==> config.mk <==
export PLATFORM = ihp-sg13g2
export DESIGN_NAME = pcie_flow_ctrl_rx
export DESIGN_NICKNAME = d
export VERILOG_FILES = /design/src/rtl/pcie_datalink_pkg.sv /design/src/rtl/pcie_datalink_crc.sv /design/src/rtl/pcie_flow_ctrl_rx.sv
export SDC_FILE = /design/constraint.sdc
export NUM_CORES = 1
export LEC_CHECK = 0
export BUFFER_PORTS_ARGS = -buffer_cell sg13g2_buf_2
export CORE_ASPECT_RATIO = 1.1
export CORE_MARGIN = 20
export CORE_UTILIZATION = 40
export CTS_CLUSTER_DIAMETER = 30
export DETAILED_ROUTE_END_ITERATION = 8
export PLACE_DENSITY_LB_ADDON = 0.1
export SLEW_MARGIN = 20
export SYNTH_ARGS = -nofsm -noshare
export SYNTH_HDL_FRONTEND = slang
export SYNTH_SLANG_ARGS = --single-unit
==> constraint.sdc <==
create_clock -name clk_i -period 2.7 [get_ports clk_i]
set_clock_uncertainty 0.2 [all_clocks]
set_input_delay 0.54 -clock clk_i [delete_from_list [all_inputs] [get_ports clk_i]]
set_output_delay 0.54 -clock clk_i [all_outputs]
set_load 0.01 [all_outputs]
==> src/rtl/pcie_datalink_pkg.sv <==
// Shared data-link-layer definitions: DLLP type codes, flow-control DLLP view
// and the CRC-16 polynomial used on DLLPs.
package pcie_datalink_pkg;

    localparam logic [3:0] DLLP_INITFC1_P   = 4'h4;
    localparam logic [3:0] DLLP_INITFC1_NP  = 4'h5;
    localparam logic [3:0] DLLP_INITFC1_CPL = 4'h6;
    localparam logic [3:0] DLLP_INITFC2_P   = 4'hC;
    localparam logic [3:0] DLLP_INITFC2_NP  = 4'hD;
    localparam logic [3:0] DLLP_INITFC2_CPL = 4'hE;
    localparam logic [3:0] DLLP_UPDATEFC_P  = 4'h8;
    localparam logic [3:0] DLLP_UPDATEFC_NP = 4'h9;
    localparam logic [3:0] DLLP_UPDATEFC_CPL = 4'hA;

    // Smallest non-infinite header credit a link partner may advertise.
    localparam logic [7:0] HdrMinCredits = 8'd1;

    localparam logic [15:0] DLLP_CRC_POLY = 16'h100B;
    localparam logic [15:0] DLLP_CRC_INIT = 16'hFFFF;

    // Low two bits of every FC type code select the credit class.
    localparam logic [1:0] FC_CLASS_P   = 2'd0;
    localparam logic [1:0] FC_CLASS_NP  = 2'd1;
    localparam logic [1:0] FC_CLASS_CPL = 2'd2;

    typedef struct packed {
        logic [3:0]  kind;
        logic        rsvd;
        logic [2:0]  vc;
        logic [7:0]  hdr_fc;
        logic [11:0] data_fc;
    } dllp_fc_t;

    // body[7:0] is byte0; scale bits (byte1[7:6], byte2[5:4]) are dropped.
    function automatic dllp_fc_t dllp_fc_decode(input logic [31:0] body);
        dllp_fc_t fc;
        fc.kind    = body[7:4];
        fc.rsvd    = body[3];
        fc.vc      = body[2:0];
        fc.hdr_fc  = {body[13:8], body[23:22]};
        fc.data_fc = {body[19:16], body[31:24]};
        return fc;
    endfunction

endpackage

==> src/rtl/pcie_datalink_crc.sv <==
// Combinational DLLP CRC-16 over a 4-byte body: byte0 first, each byte MSB
// first, non-reflected shift register seeded by crc_in_i.
module pcie_datalink_crc
    import pcie_datalink_pkg::*;
(
    input  logic [15:0] crc_in_i,
    input  logic [31:0] data_i,
    output logic [15:0] crc_o
);

    logic [15:0] crc_v;
    logic        fb;

    always_comb begin
        crc_v = crc_in_i;
        fb    = 1'b0;
        for (int b = 0; b < 4; b++) begin
            for (int k = 7; k >= 0; k--) begin
                fb    = crc_v[15] ^ data_i[b*8 + k];
                crc_v = {crc_v[14:0], 1'b0} ^ (fb ? DLLP_CRC_POLY : 16'h0000);
            end
        end
        crc_o = crc_v;
    end

endmodule

==> src/rtl/pcie_flow_ctrl_rx.sv <==
// Receive side of PCIe flow-control initialisation: parses InitFC1/InitFC2/
// UpdateFC DLLPs from an AXI-Stream, checks CRC and records VC0 credits.
module pcie_flow_ctrl_rx
    import pcie_datalink_pkg::*;
#(
    parameter int DATA_WIDTH = 32,
    parameter int KEEP_WIDTH = DATA_WIDTH / 8,
    parameter int USER_WIDTH = 3
) (
    input  logic                  clk_i,
    input  logic                  rst_i,
    input  logic [DATA_WIDTH-1:0] s_axis_tdata,
    input  logic [KEEP_WIDTH-1:0] s_axis_tkeep,
    input  logic                  s_axis_tvalid,
    input  logic                  s_axis_tlast,
    input  logic [USER_WIDTH-1:0] s_axis_tuser,
    output logic                  s_axis_tready,
    input  logic                  fc_init_en_i,
    output logic                  fc1_values_stored_o,
    output logic                  fc2_values_stored_o,
    output logic [7:0]            p_hdr_o,
    output logic [7:0]            np_hdr_o,
    output logic [7:0]            cpl_hdr_o,
    output logic [11:0]           p_data_o,
    output logic [11:0]           np_data_o,
    output logic [11:0]           cpl_data_o,
    output logic                  crc_err_o,
    output logic                  malformed_o
);

    typedef enum logic [1:0] {
        ST_HDR   = 2'd0,
        ST_CRC   = 2'd1,
        ST_DRAIN = 2'd2
    } state_e;

    state_e      state_q, state_d;
    logic        tready_q;
    logic [31:0] body_q, body_d;
    logic [15:0] crc_q, crc_d;
    logic [15:0] crc_calc;
    logic [7:0]  hdr_q  [3];
    logic [7:0]  hdr_d  [3];
    logic [11:0] data_q [3];
    logic [11:0] data_d [3];
    logic [2:0]  rec_q, rec_d;
    logic        fc1_q, fc1_d;
    logic        fc2_q, fc2_d;
    logic        fc2_pend_q, fc2_pend_d;
    logic        crc_err_q, crc_err_d;
    logic        malformed_q, malformed_d;

    logic        hs;
    logic        pkt_ok;
    logic        fc_type_ok;
    logic        init_evt;
    logic        fc2_evt;
    logic [1:0]  fc_class;
    dllp_fc_t    fc;

    // Fields the parser has no use for (CRC-beat keep, spare tuser bits).
    logic unused_inputs;
    assign unused_inputs = ^{s_axis_tkeep, s_axis_tuser[USER_WIDTH-1:1]};

    pcie_datalink_crc u_crc (
        .crc_in_i (DLLP_CRC_INIT),
        .data_i   (s_axis_tdata[31:0]),
        .crc_o    (crc_calc)
    );

    assign hs = s_axis_tvalid & tready_q;

    always_comb begin
        state_d     = state_q;
        body_d      = body_q;
        crc_d       = crc_q;
        crc_err_d   = 1'b0;
        malformed_d = 1'b0;
        pkt_ok      = 1'b0;

        case (state_q)
            ST_HDR: begin
                if (hs) begin
                    if (s_axis_tuser[0]) begin
                        if (s_axis_tlast) begin
                            malformed_d = 1'b1;
                        end else begin
                            body_d  = s_axis_tdata[31:0];
                            crc_d   = crc_calc;
                            state_d = ST_CRC;
                        end
                    end else if (!s_axis_tlast) begin
                        state_d = ST_DRAIN;
                    end
                end
            end
            ST_CRC: begin
                if (hs) begin
                    if (s_axis_tlast) begin
                        state_d = ST_HDR;
                        if (s_axis_tdata[15:0] == ~crc_q) begin
                            pkt_ok = 1'b1;
                        end else begin
                            crc_err_d = 1'b1;
                        end
                    end else begin
                        malformed_d = 1'b1;
                        state_d     = ST_DRAIN;
                    end
                end
            end
            ST_DRAIN: begin
                if (hs && s_axis_tlast) begin
                    state_d = ST_HDR;
                end
            end
            default: state_d = ST_HDR;
        endcase
    end

    // Credit bookkeeping: InitFC1/InitFC2 have kind[2]=1, InitFC2/UpdateFC kind[3]=1.
    always_comb begin
        fc         = dllp_fc_decode(body_q);
        fc_class   = fc.kind[1:0];
        fc_type_ok = (fc.vc == 3'd0) && !fc.rsvd && (fc_class != 2'b11)
                     && (fc.kind[3:2] != 2'b00);
        init_evt   = pkt_ok && fc_type_ok && fc.kind[2];
        fc2_evt    = pkt_ok && fc_type_ok && fc.kind[3];

        rec_d = rec_q;
        for (int i = 0; i < 3; i++) begin
            hdr_d[i]  = hdr_q[i];
            data_d[i] = data_q[i];
            if (init_evt && !rec_q[i] && (fc_class == 2'(i))) begin
                hdr_d[i]  = fc.hdr_fc;
                data_d[i] = fc.data_fc;
                rec_d[i]  = 1'b1;
            end
        end

        fc1_d      = fc1_q | (&rec_d);
        fc2_d      = fc2_q | (fc1_q & (fc2_evt | fc2_pend_q));
        // An InitFC2 that itself completes the set promotes to fc2 one cycle later.
        fc2_pend_d = fc2_evt & ~fc1_q & (&rec_d);

        if (!fc_init_en_i) begin
            rec_d      = 3'b000;
            fc1_d      = 1'b0;
            fc2_d      = 1'b0;
            fc2_pend_d = 1'b0;
            for (int i = 0; i < 3; i++) begin
                hdr_d[i]  = 8'd0;
                data_d[i] = 12'd0;
            end
        end
    end

    always_ff @(posedge clk_i) begin
        if (rst_i) begin
            state_q     <= ST_HDR;
            tready_q    <= 1'b0;
            body_q      <= 32'd0;
            crc_q       <= 16'd0;
            rec_q       <= 3'b000;
            fc1_q       <= 1'b0;
            fc2_q       <= 1'b0;
            fc2_pend_q  <= 1'b0;
            crc_err_q   <= 1'b0;
            malformed_q <= 1'b0;
            for (int i = 0; i < 3; i++) begin
                hdr_q[i]  <= 8'd0;
                data_q[i] <= 12'd0;
            end
        end else begin
            state_q     <= state_d;
            tready_q    <= 1'b1;
            body_q      <= body_d;
            crc_q       <= crc_d;
            rec_q       <= rec_d;
            fc1_q       <= fc1_d;
            fc2_q       <= fc2_d;
            fc2_pend_q  <= fc2_pend_d;
            crc_err_q   <= crc_err_d;
            malformed_q <= malformed_d;
            for (int i = 0; i < 3; i++) begin
                hdr_q[i]  <= hdr_d[i];
                data_q[i] <= data_d[i];
            end
        end
    end

    assign s_axis_tready       = tready_q;
    assign fc1_values_stored_o = fc1_q;
    assign fc2_values_stored_o = fc2_q;
    assign p_hdr_o             = hdr_q[FC_CLASS_P];
    assign np_hdr_o            = hdr_q[FC_CLASS_NP];
    assign cpl_hdr_o           = hdr_q[FC_CLASS_CPL];
    assign p_data_o            = data_q[FC_CLASS_P];
    assign np_data_o           = data_q[FC_CLASS_NP];
    assign cpl_data_o          = data_q[FC_CLASS_CPL];
    assign crc_err_o           = crc_err_q;
    assign malformed_o         = malformed_q;

endmodule

* Yosys cells after proc, flatten, opt, wreduce, memory -nomap -nowiden
Memory sizes are Yosys's and may differ from the RTL's.
Index checks and enable logic that the tools add are counted.
** Operators by class
- Muxes and demuxes :: 71
- Eq/ne operators :: 13
- Bitwise gates (word level) :: 82
- Reduce and logical (&&, ||, !) cells :: 29
** Operator list (number)
- $xor A16 B16 Y16 :: 31
- $mux W13 :: 32
- $mux W12 :: 6
- $mux W8 :: 6
- $mux W36 :: 1
- $xor A1 B1 Y1 :: 31
- $mux W24 :: 1
- $eq A16 B16 Y1 :: 1
- $mux W1 :: 16
- $ne A2 B2 Y1 const B :: 8
- $not A16 Y16 :: 1
- $not A15 Y15 :: 1
- $mux W2 :: 7
- $logic_and A1 B1 Y1 :: 13
- $or A1 B1 Y1 :: 9
- $reduce_and A4 Y1 :: 2
- $pmux W2 S3 :: 1
- $reduce_and A2 Y1 :: 3
- $not A1 Y1 :: 5
- $and A1 B1 Y1 :: 4
- $eq A2 B1 Y1 const B :: 2
- $eq A2 B2 Y1 const B :: 2
- $logic_not A1 Y1 :: 4
- $logic_not A2 Y1 :: 2
- other kinds (6) :: 6
** Storage, ports and cells
- Output and inout bits :: 65
- Word-level logic and storage cells :: 207
- Input port bits :: 44
- Bits in writable memories :: 60
- Memories :: 2
- Bits in registers :: 59
** Memory list
- data_q :: words 3, width 12, read ports 3, clocked after memory_dff 0, write ports 3, RTL line pcie_flow_ctrl_rx.sv:44 : logic [11:0] data_q [3];
- hdr_q :: words 3, width 8, read ports 3, clocked after memory_dff 0, write ports 3, RTL line pcie_flow_ctrl_rx.sv:42 : logic [7:0] hdr_q [3];

* Longest topological paths before layout
Gate-level depths: netlist of run 1.
- Word-level depth :: 95
- Depth in mapped cells :: 12
- Mapped depth without buffers :: 10

* Hierarchy
From an unflattened synthesis of run 1, not the netlist that was laid out.
** Second synthesis, totals
- Cells, all modules :: 692
- Area, all modules :: 11753.6 µm²
** Modules (own cells, without submodules)
- pcie_flow_ctrl_rx :: cells each 560, instances 1, area an instance 9844.9 µm², seq. area each 5633.7 µm²
- pcie_datalink_crc :: cells each 132, instances 1, area an instance 1908.7 µm², seq. area each 0.0 µm²

* Worst setup path before layout of run 1
OpenSTA, ideal clock, no wires.
- Path type :: input -> register
- Start point :: input port s_axis_tdata[5]
- End point :: register crc_q[1]
- Setup time :: 0.124 ns
- Path slack :: -0.151 ns
- Path buffers :: 1
- Arrival time :: 2.526 ns
- Stages :: 11
- Data required time :: 2.376 ns
- Cells stage by stage :: buf_16 > xnor2_1 > xnor2_1 > xnor2_1 > xnor2_1 > xnor2_1 > xnor2_1 > xnor2_1 > xor2_1 > nand2_2 > a21oi_2
** On the way
- Cells in the longest elaborated chain, start to end :: 46
- Elaborated cells between the ends (all ways) :: 58
- Those cells by class :: mux: 14; bitwise: 44
** Ends and longest elaborated chain
- start, declared :: RTL line pcie_flow_ctrl_rx.sv:12 : input logic [DATA_WIDTH-1:0] s_axis_tdata,
- $xor A1 B1 Y1 (*) :: RTL line pcie_datalink_crc.sv:19 : fb = crc_v[15] ^ data_i[b*8 + k];
- $mux W13 (*) :: RTL line pcie_datalink_crc.sv:20 : crc_v = {crc_v[14:0], 1'b0} ^ (fb ? DLLP_CRC_POLY : 16'h0000);
- $xor A16 B16 Y16 (*) (4 in series) :: RTL line pcie_datalink_crc.sv:20
- $xor A1 B1 Y1 :: RTL line pcie_datalink_crc.sv:19
- $mux W13 :: RTL line pcie_datalink_crc.sv:20
- $xor A16 B16 Y16 (*) (4 in series) :: RTL line pcie_datalink_crc.sv:20
- $xor A1 B1 Y1 :: RTL line pcie_datalink_crc.sv:19
- $mux W13 :: RTL line pcie_datalink_crc.sv:20
- (+17 left out)
- $mux W13 :: RTL line pcie_datalink_crc.sv:20
- $xor A16 B16 Y16 (*) (4 in series) :: RTL line pcie_datalink_crc.sv:20
- $xor A1 B1 Y1 :: RTL line pcie_datalink_crc.sv:19
- $mux W13 :: RTL line pcie_datalink_crc.sv:20
- $xor A16 B16 Y16 (*) (4 in series) :: RTL line pcie_datalink_crc.sv:20
- $xor A1 B1 Y1 :: RTL line pcie_datalink_crc.sv:19
- $mux W13 :: RTL line pcie_datalink_crc.sv:20
- $xor A16 B16 Y16 (*) (2 in series) :: RTL line pcie_datalink_crc.sv:20
- end signal, assigned :: RTL line pcie_flow_ctrl_rx.sv:178 : crc_q <= crc_d;
- end, declared :: RTL line pcie_flow_ctrl_rx.sv:40 : logic [15:0] crc_q, crc_d;
Mark *: on every way between the ends. The rest lies on a longest branch, timed or not.
A chain may end at the register's enable or synchronous reset.

* Worst setup path in the final report of run 1
- Start point :: input port s_axis_tdata[3]
- End point :: register crc_q[5]
** On the way
- Cells in the longest elaborated chain, start to end :: 38
- Elaborated cells between the ends (all ways) :: 50
- Those cells by class :: mux: 11; bitwise: 39
** Ends and longest elaborated chain (RTL line)
- $xor A1 B1 Y1 (*) :: pcie_datalink_crc.sv:19
- $mux W13 (*) :: pcie_datalink_crc.sv:20
- $xor A16 B16 Y16 (*) (4 in series) :: pcie_datalink_crc.sv:20
- $xor A1 B1 Y1 / $xor A16 B16 Y16 (equally long branches) :: pcie_datalink_crc.sv:19, pcie_datalink_crc.sv:20
- $mux W13 / $xor A16 B16 Y16 (equally long branches) :: pcie_datalink_crc.sv:20
- $xor A16 B16 Y16 (*) (4 in series) :: pcie_datalink_crc.sv:20
- $xor A1 B1 Y1 / $xor A16 B16 Y16 (equally long branches) :: pcie_datalink_crc.sv:19, pcie_datalink_crc.sv:20
- $mux W13 / $xor A16 B16 Y16 (equally long branches) :: pcie_datalink_crc.sv:20
- $xor A16 B16 Y16 (*) (4 in series) :: pcie_datalink_crc.sv:20
- $xor A1 B1 Y1 / $xor A16 B16 Y16 (equally long branches) :: pcie_datalink_crc.sv:19, pcie_datalink_crc.sv:20
- $mux W13 / $xor A16 B16 Y16 (equally long branches) :: pcie_datalink_crc.sv:20
- $xor A16 B16 Y16 (*) (13 in series) :: pcie_datalink_crc.sv:20
- $xor A1 B1 Y1 :: pcie_datalink_crc.sv:19
- $mux W13 :: pcie_datalink_crc.sv:20
- $xor A16 B16 Y16 (*) (3 in series) :: pcie_datalink_crc.sv:20
Marks and branches as above.

==> metrics.txt, run 1 <==
DR WL/cell=between 20 and 25 um; leak pwr=about 830 nW; TritonCTS sink count=~120; critical path class=input port to flip-flop; initial DRC count=206; CP bufs+invs=3; critical path's largest stage delay=around 0.32 ns; PwrDens=roughly 440 mW/mm2; cell taking the most area after synthesis=dfrbpq_1; clock share of power=approximately two fifths; Max Cap Viol=0; share of post-route cells with drive strength above 1=between 10% and 20%; outcome=complete, but fails checks; Boundary Pins=around 110; vias in the first global route=between 5000 and 6000; top-area cell type share of the netlist area=51.7%; max-fanout violation count=1; GP Congestion=between 0.5 and 0.6; IO buf count=102; largest net degree at the start of global routing=17; worst skew pair latency=around 0.37 ns; Relative slew margins=between 80% and 90%; core area=around 0.027 mm2; cell mode on critical path=xnor2_1; CP Max Fanout=4; sequential area share after synthesis=a little over 50%; Sw Pwr=about 1.5 mW; fin area=roughly 0.015 mm2; Metal3 WL=10.7 mm; critical path endpoint category=flip-flop; Syn Std Cell Area=0.0109 mm2; cell row count=45; vias per inst=5.20; Clock Tree Buf Depth=3; Metal2 wire length=about 13 mm; Ys Warns=3; commonest non-fill, non-tap cells in the layout=nand2_1, dfrbpq_1, tiehi, buf_2, a21oi_1; Pint=about 5 mW; Post-CTS Setup Inserts=0; Routed Metal4 length=approximately 260 um; first-pass GRT wire length=36.9 mm; # diodes=0; critical-path cell list=buf_2 -> xnor2_1 -> buf_2 -> xnor2_1 -> xnor2_1 -> xnor2_1 -> xnor2_1 -> xnor2_1 -> xnor2_1 -> buf_1 -> xnor2_1 -> nand2_1 -> a21oi_1; endpoints failing setup=0; Metal2 usage=19.8%; share of power burned in registers=37.3%; die area=approximately 0.042 mm2; Reg clk slew, reported paths=roughly 0.020 ns; htree depth=5; Hold WC Path Type=flip-flop to flip-flop; total number of vias=about 5100; Starting Density=between 40 and 50%; CP Data Required Time=2.72 ns; placed cell area=between 0.01 and 0.015 mm2; busiest grt layer=Metal2; syn avg cell area=around 17 um2; combinational share of power=about a quarter; Total GRT Usage=between 7 and 8%; Final period util=between 80% and 90%; Post-Route WL=between 20 and 25 mm; CTS Buf Count=49; fmax=415 MHz; maximum VDD drop=a little under 0.008 V; Slew Limit Fails=0; detailed placement HPWL=19.2 mm; sw frac=about a quarter; Final min period=2.41 ns; Die Y-Extent=about 210 um; DRT Pass-1 Iters=4; failing checks=fanout limit; Congestion Overflow GR=0; root buffer cell=buf_8; Layout area overhead=34.0%; Final ANT Viol Nets=0; DRC Markers=0; crit-path leading delay family=XOR/XNOR gates; Die Wd=roughly 200 um; Well Taps=0; Hold Violations, Final=0; actual slew at the worst max-slew pin=about 0.49 ns; CTS tree=done; Metal4 usage=less than 1%; CP Launch Type=input port; Metal3 Use GR=~12%; Nets=between 1000 and 1500; Arr. time, crit path=2.44 ns; R2R Setup Slk=approximately 0.57 ns; #FFs+latches synth=roughly 120; Netlist cell types=27; commonest non-fill, non-tap cell in the layout=nand2_1; final-layout fill cell count=~1600; number of hold buffers added after CTS=0; RSZ-0062 raised after global routing=no; post-cts resize count=0; antenna violations before repair=0; Slowest-stage cell, CP=xnor2_1; Mapped Cells=around 660; top cells by area, synth=dfrbpq_1, nand2_1, xnor2_1, a21oi_1, xor2_1; total chip power=~6.4 mW
stage by stage:
step	worst slack [ns]	instances	util (%)	setup TNS (ns)	hold WS, ns
floorplan	-0.117	773	-	-0.466	0.0799
global placement	0.00934	916	48.8	0	0.0736
detailed placement	-0.0355	916	48.8	-0.0740	0.0755
CTS	0.331	978	54.7	0	0.0812
global route	0.148	978	54.7	0	0.103
finish	0.288	978	54.7	0	0.0772
tightest hold or removal path, cell delays in order, from the launching register on:
cell	delay (ns)
dfrbpq_1	0.17
a21oi_1	0.04
nor2_1	0.03
cells in the mapped netlist:
master / count
nand2_1: 200
dfrbpq_1: 115
a21oi_1: 100
xnor2_1: 94
buf_1: 37
xor2_1: 35
nor2_1: 21
nor3_1: 8
nor4_1: 8
inv_1: 6
nand4_1: 5
nand3_1: 4
or4_1: 4
and2_1: 3
buf_2: 3
o21ai_1: 3
nor3_2: 2
or2_1: 2
a21oi_2: 1
a221oi_1: 1
buf_16: 1
buf_4: 1
nand2_2: 1
nand2b_1: 1
nor2b_1: 1
or3_1: 1
tiehi: 1
layer usage:
layer,part of all wire [%],vias to the layer above
Metal1,-,2737
Metal5,0,-
Metal2,55,2295
Metal3,44,50
Metal4,1.1,0
final timing paths:
check | from | to | depth (start not counted)
worst max register to register | crc_q[6] | data_q[0][30] | 12
worst max-delay path | s_axis_tdata[3] | crc_q[5] | 13
worst min-delay path | fc2_values_stored_o | fc2_values_stored_o | 2
worst min register to register | fc2_values_stored_o | fc2_values_stored_o | 2
flip-flops by register name, indices dropped and copies added (netlist names):
register             flops
malformed_o              1
s_axis_tready            1
body_q                  28
rec_q                    3
hdr_q                   24
crc_err_o                1
fc1_values_stored_o      1
fc2_pend_q               1
state_q                  2
crc_q                   16
data_q                  36
fc2_values_stored_o      1
power groups by stage:
stage | registers [mW] | logic (mW) | clock network, mW
finish | 2.40 | 1.58 | 2.46
CTS | 2.40 | 1.58 | 2.49
global placement | 2.42 | 1.57 | 0
detailed placement | 2.42 | 1.57 | 0
floorplan | 2.41 | 1.22 | 0
global route | 2.40 | 1.73 | 2.58
cells by family after synthesis:
group                  Yosys count  share of synthesized area [%]
flip-flops                     115                           51.7
XOR/XNOR                       129                           17.2
buffers and inverters           48                           3.56
AO/OA/AOI/OAI                  105                           8.84
AND/OR/NAND/NOR                261                           18.6
other                            1                         0.0666
cell type report:
class | instances | area, um2 | area share [%]
Timing Repair Buffer | 185 | 1660 | 11.4
Multi-Input combinational cell | 495 | 4870 | 33.3
Inverter | 6 | 32.7 | 0.224
Tie cell | 115 | 835 | 5.71
Clock inverter | 13 | 70.8 | 0.484
Clock buffer | 49 | 1500 | 10.3
Sequential cell | 115 | 5630 | 38.6
Note: power is estimated with default switching activity, not from simulation.
==> run 2: changes to the inputs <==
- CORE_MARGIN: 20 -> unset
- CTS_BUF_LIST: unset -> sg13g2_buf_4 sg13g2_buf_8
==> metrics.txt, run 2 (synthesized netlist as in run 1, its figures left out) <==
outcome=complete, but fails checks; failing checks=fanout limit; endpoints failing setup=0 (unchanged); Hold Violations, Final=0 (unchanged); Nets=1008 (-0.30%); CTS Buf Count=49 (unchanged); Relative slew margins=89.7% (+9.2 points); htree depth=5 (unchanged); Max Cap Viol=0 (unchanged); IO buf count=102 (unchanged); Well Taps=0 (unchanged); root buffer cell=buf_8; commonest non-fill, non-tap cells in the layout=nand2_1, dfrbpq_1, tiehi, buf_2, a21oi_1; Die Wd=192 um (-2.5%); CP Data Required Time=2.67 ns (-0.05 ns); maximum VDD drop=0.00687 V (-13%); # diodes=0 (unchanged); die area=0.0400 mm2 (-4.8%); PwrDens=420 mW/mm2 (-4.8%); actual slew at the worst max-slew pin=0.258 ns (-0.232 ns); Layout area overhead=30.3%; Post-Route WL=23.4 mm (-3.7%); Top Registers=data_q (36), body_q (28), hdr_q (24); CTS tree=done; commonest non-fill, non-tap cell in the layout=nand2_1; detailed placement HPWL=18.5 mm (-3.8%); Boundary Pins=109 (unchanged); critical path endpoint category=flip-flop; cell row count=45 (unchanged); CP Launch Type=input port; Hold WS=0.0773 ns (+0.000146 ns); final-layout fill cell count=1605 (+3.3%); Congestion Overflow GR=0 (unchanged); TritonCTS sink count=115 (unchanged); Die Y-Extent=208 um (-2.3%); first-pass GRT wire length=35.8 mm (-3.0%); Post-CTS Setup Inserts=0 (unchanged); vias in the first global route=5388 (+0.64%); vias per inst=5.18 (-0.40%); worst skew pair latency=0.30 ns (-0.07 ns); critical path class=input port to flip-flop; Final period util=88.4% (-0.92 points); Reg clk slew, reported paths=0.02 ns (about the same); CP Max Fanout=6 (+2); fin area=0.0142 mm2 (-2.8%); Routed Metal4 length=224 um (-13%); Clock Tree Buf Depth=3 (unchanged); Metal2 wire length=12.5 mm (-6.1%); Final min period=2.39 ns (-0.0248 ns); number of hold buffers added after CTS=0 (unchanged); Arr. time, crit path=2.35 ns (-0.09 ns); Multi-input gate area=0.00487 mm2 (unchanged); core area=0.0267 mm2 (unchanged); DRT Pass-1 Iters=4 (unchanged); Largest register FFs=36 (unchanged); Metal3 WL=10.6 mm (-0.53%); placed cell area=0.0130 mm2 (-0.43%); fmax=419 MHz (+1.0%); sequential standard cell area=0.00563 mm2 (unchanged); post-cts resize count=0 (unchanged); initial DRC count=245 (+19%); antenna violations before repair=0 (unchanged); largest net degree at the start of global routing=17 (unchanged); leak pwr=838 nW (+0.74%); GP Congestion=0.509 (-3.9%); RSZ-0062 raised after global routing=no; Biggest register=data_q; Total GRT Usage=7.90% (+0.091 points); DRC Markers=0 (unchanged); Starting Density=40.8% (unchanged); max-fanout violation count=1 (unchanged); total number of vias=5046 (-0.71%); share of post-route cells with drive strength above 1=17.7% (-0.25 points); DR WL/cell=24.0 um (-3.4%); Final ANT Viol Nets=0 (unchanged); Slew Limit Fails=0 (unchanged); Hold WC Path Type=flip-flop to flip-flop
## run 2: power by group
| group | switching [mW] | internal (mW) | total, mW |
|---|---|---|---|
| logic | 0.835 | 0.764 | 1.60 |
| registers | 0.0240 | 2.38 | 2.40 |
| clock network | 0.624 | 1.34 | 1.96 |
## run 2: metrics by stage
stage | util [%] | worst slack [ns] | cells | setup TNS [ns] | power [mW]
3_5_place_dp | 48.6 | 0.0210 | 913 | 0 | 4.01
5_1_grt | 53.2 | 0.174 | 975 | 0 | 6.22
3_3_place_gp | 48.6 | 0.0211 | 913 | 0 | 3.99
6_report | 53.2 | 0.313 | 975 | 0 | 5.97
4_1_cts | 53.2 | 0.321 | 975 | 0 | 5.98
2_1_floorplan | - | -0.117 | 773 | -0.466 | 3.64
## run 2: per-layer routing
layer,global-route usage [%],part of all wire [%],vias up
Metal5,0,0.026,-
Metal4,0,0.96,4
Metal3,12.9,45,44
Metal2,19.3,54,2268
Metal1,-,-,2730
## run 2: critical path, cell delays in order
cell and delay [ns]:
buf_2 0.14, xor2_1 0.14, nand4_1 0.23, nor4_1 0.27, buf_2 0.15, nand2_1 0.08, buf_1 0.11, nor4_1 0.20
buf_2 0.19, buf_1 0.14, nand2_1 0.08, a21oi_1 0.08
## run 2: cell type report
| class | count | share of cell area [%] |
|---|---|---|
| clock buffers | 49 | 8.14 |
| clock inverters | 13 | 0.498 |
| inverters | 6 | 0.230 |
| multi-input cells | 495 | 34.3 |
| flip-flops and latches | 115 | 39.7 |
| tie cells | 115 | 5.88 |
| repair buffers | 182 | 11.3 |
## run 2: worst paths after layout
check | from | slack [ns] | end | depth (start not counted)
max | s_axis_tdata[6] | 0.31 | data_q[0][34] | 12
min | fc2_values_stored_o | 0.08 | fc2_values_stored_o | 2
max reg2reg | crc_q[6] | 0.53 | data_q[0][34] | 11
min reg2reg | fc2_values_stored_o | 0.08 | fc2_values_stored_o | 2
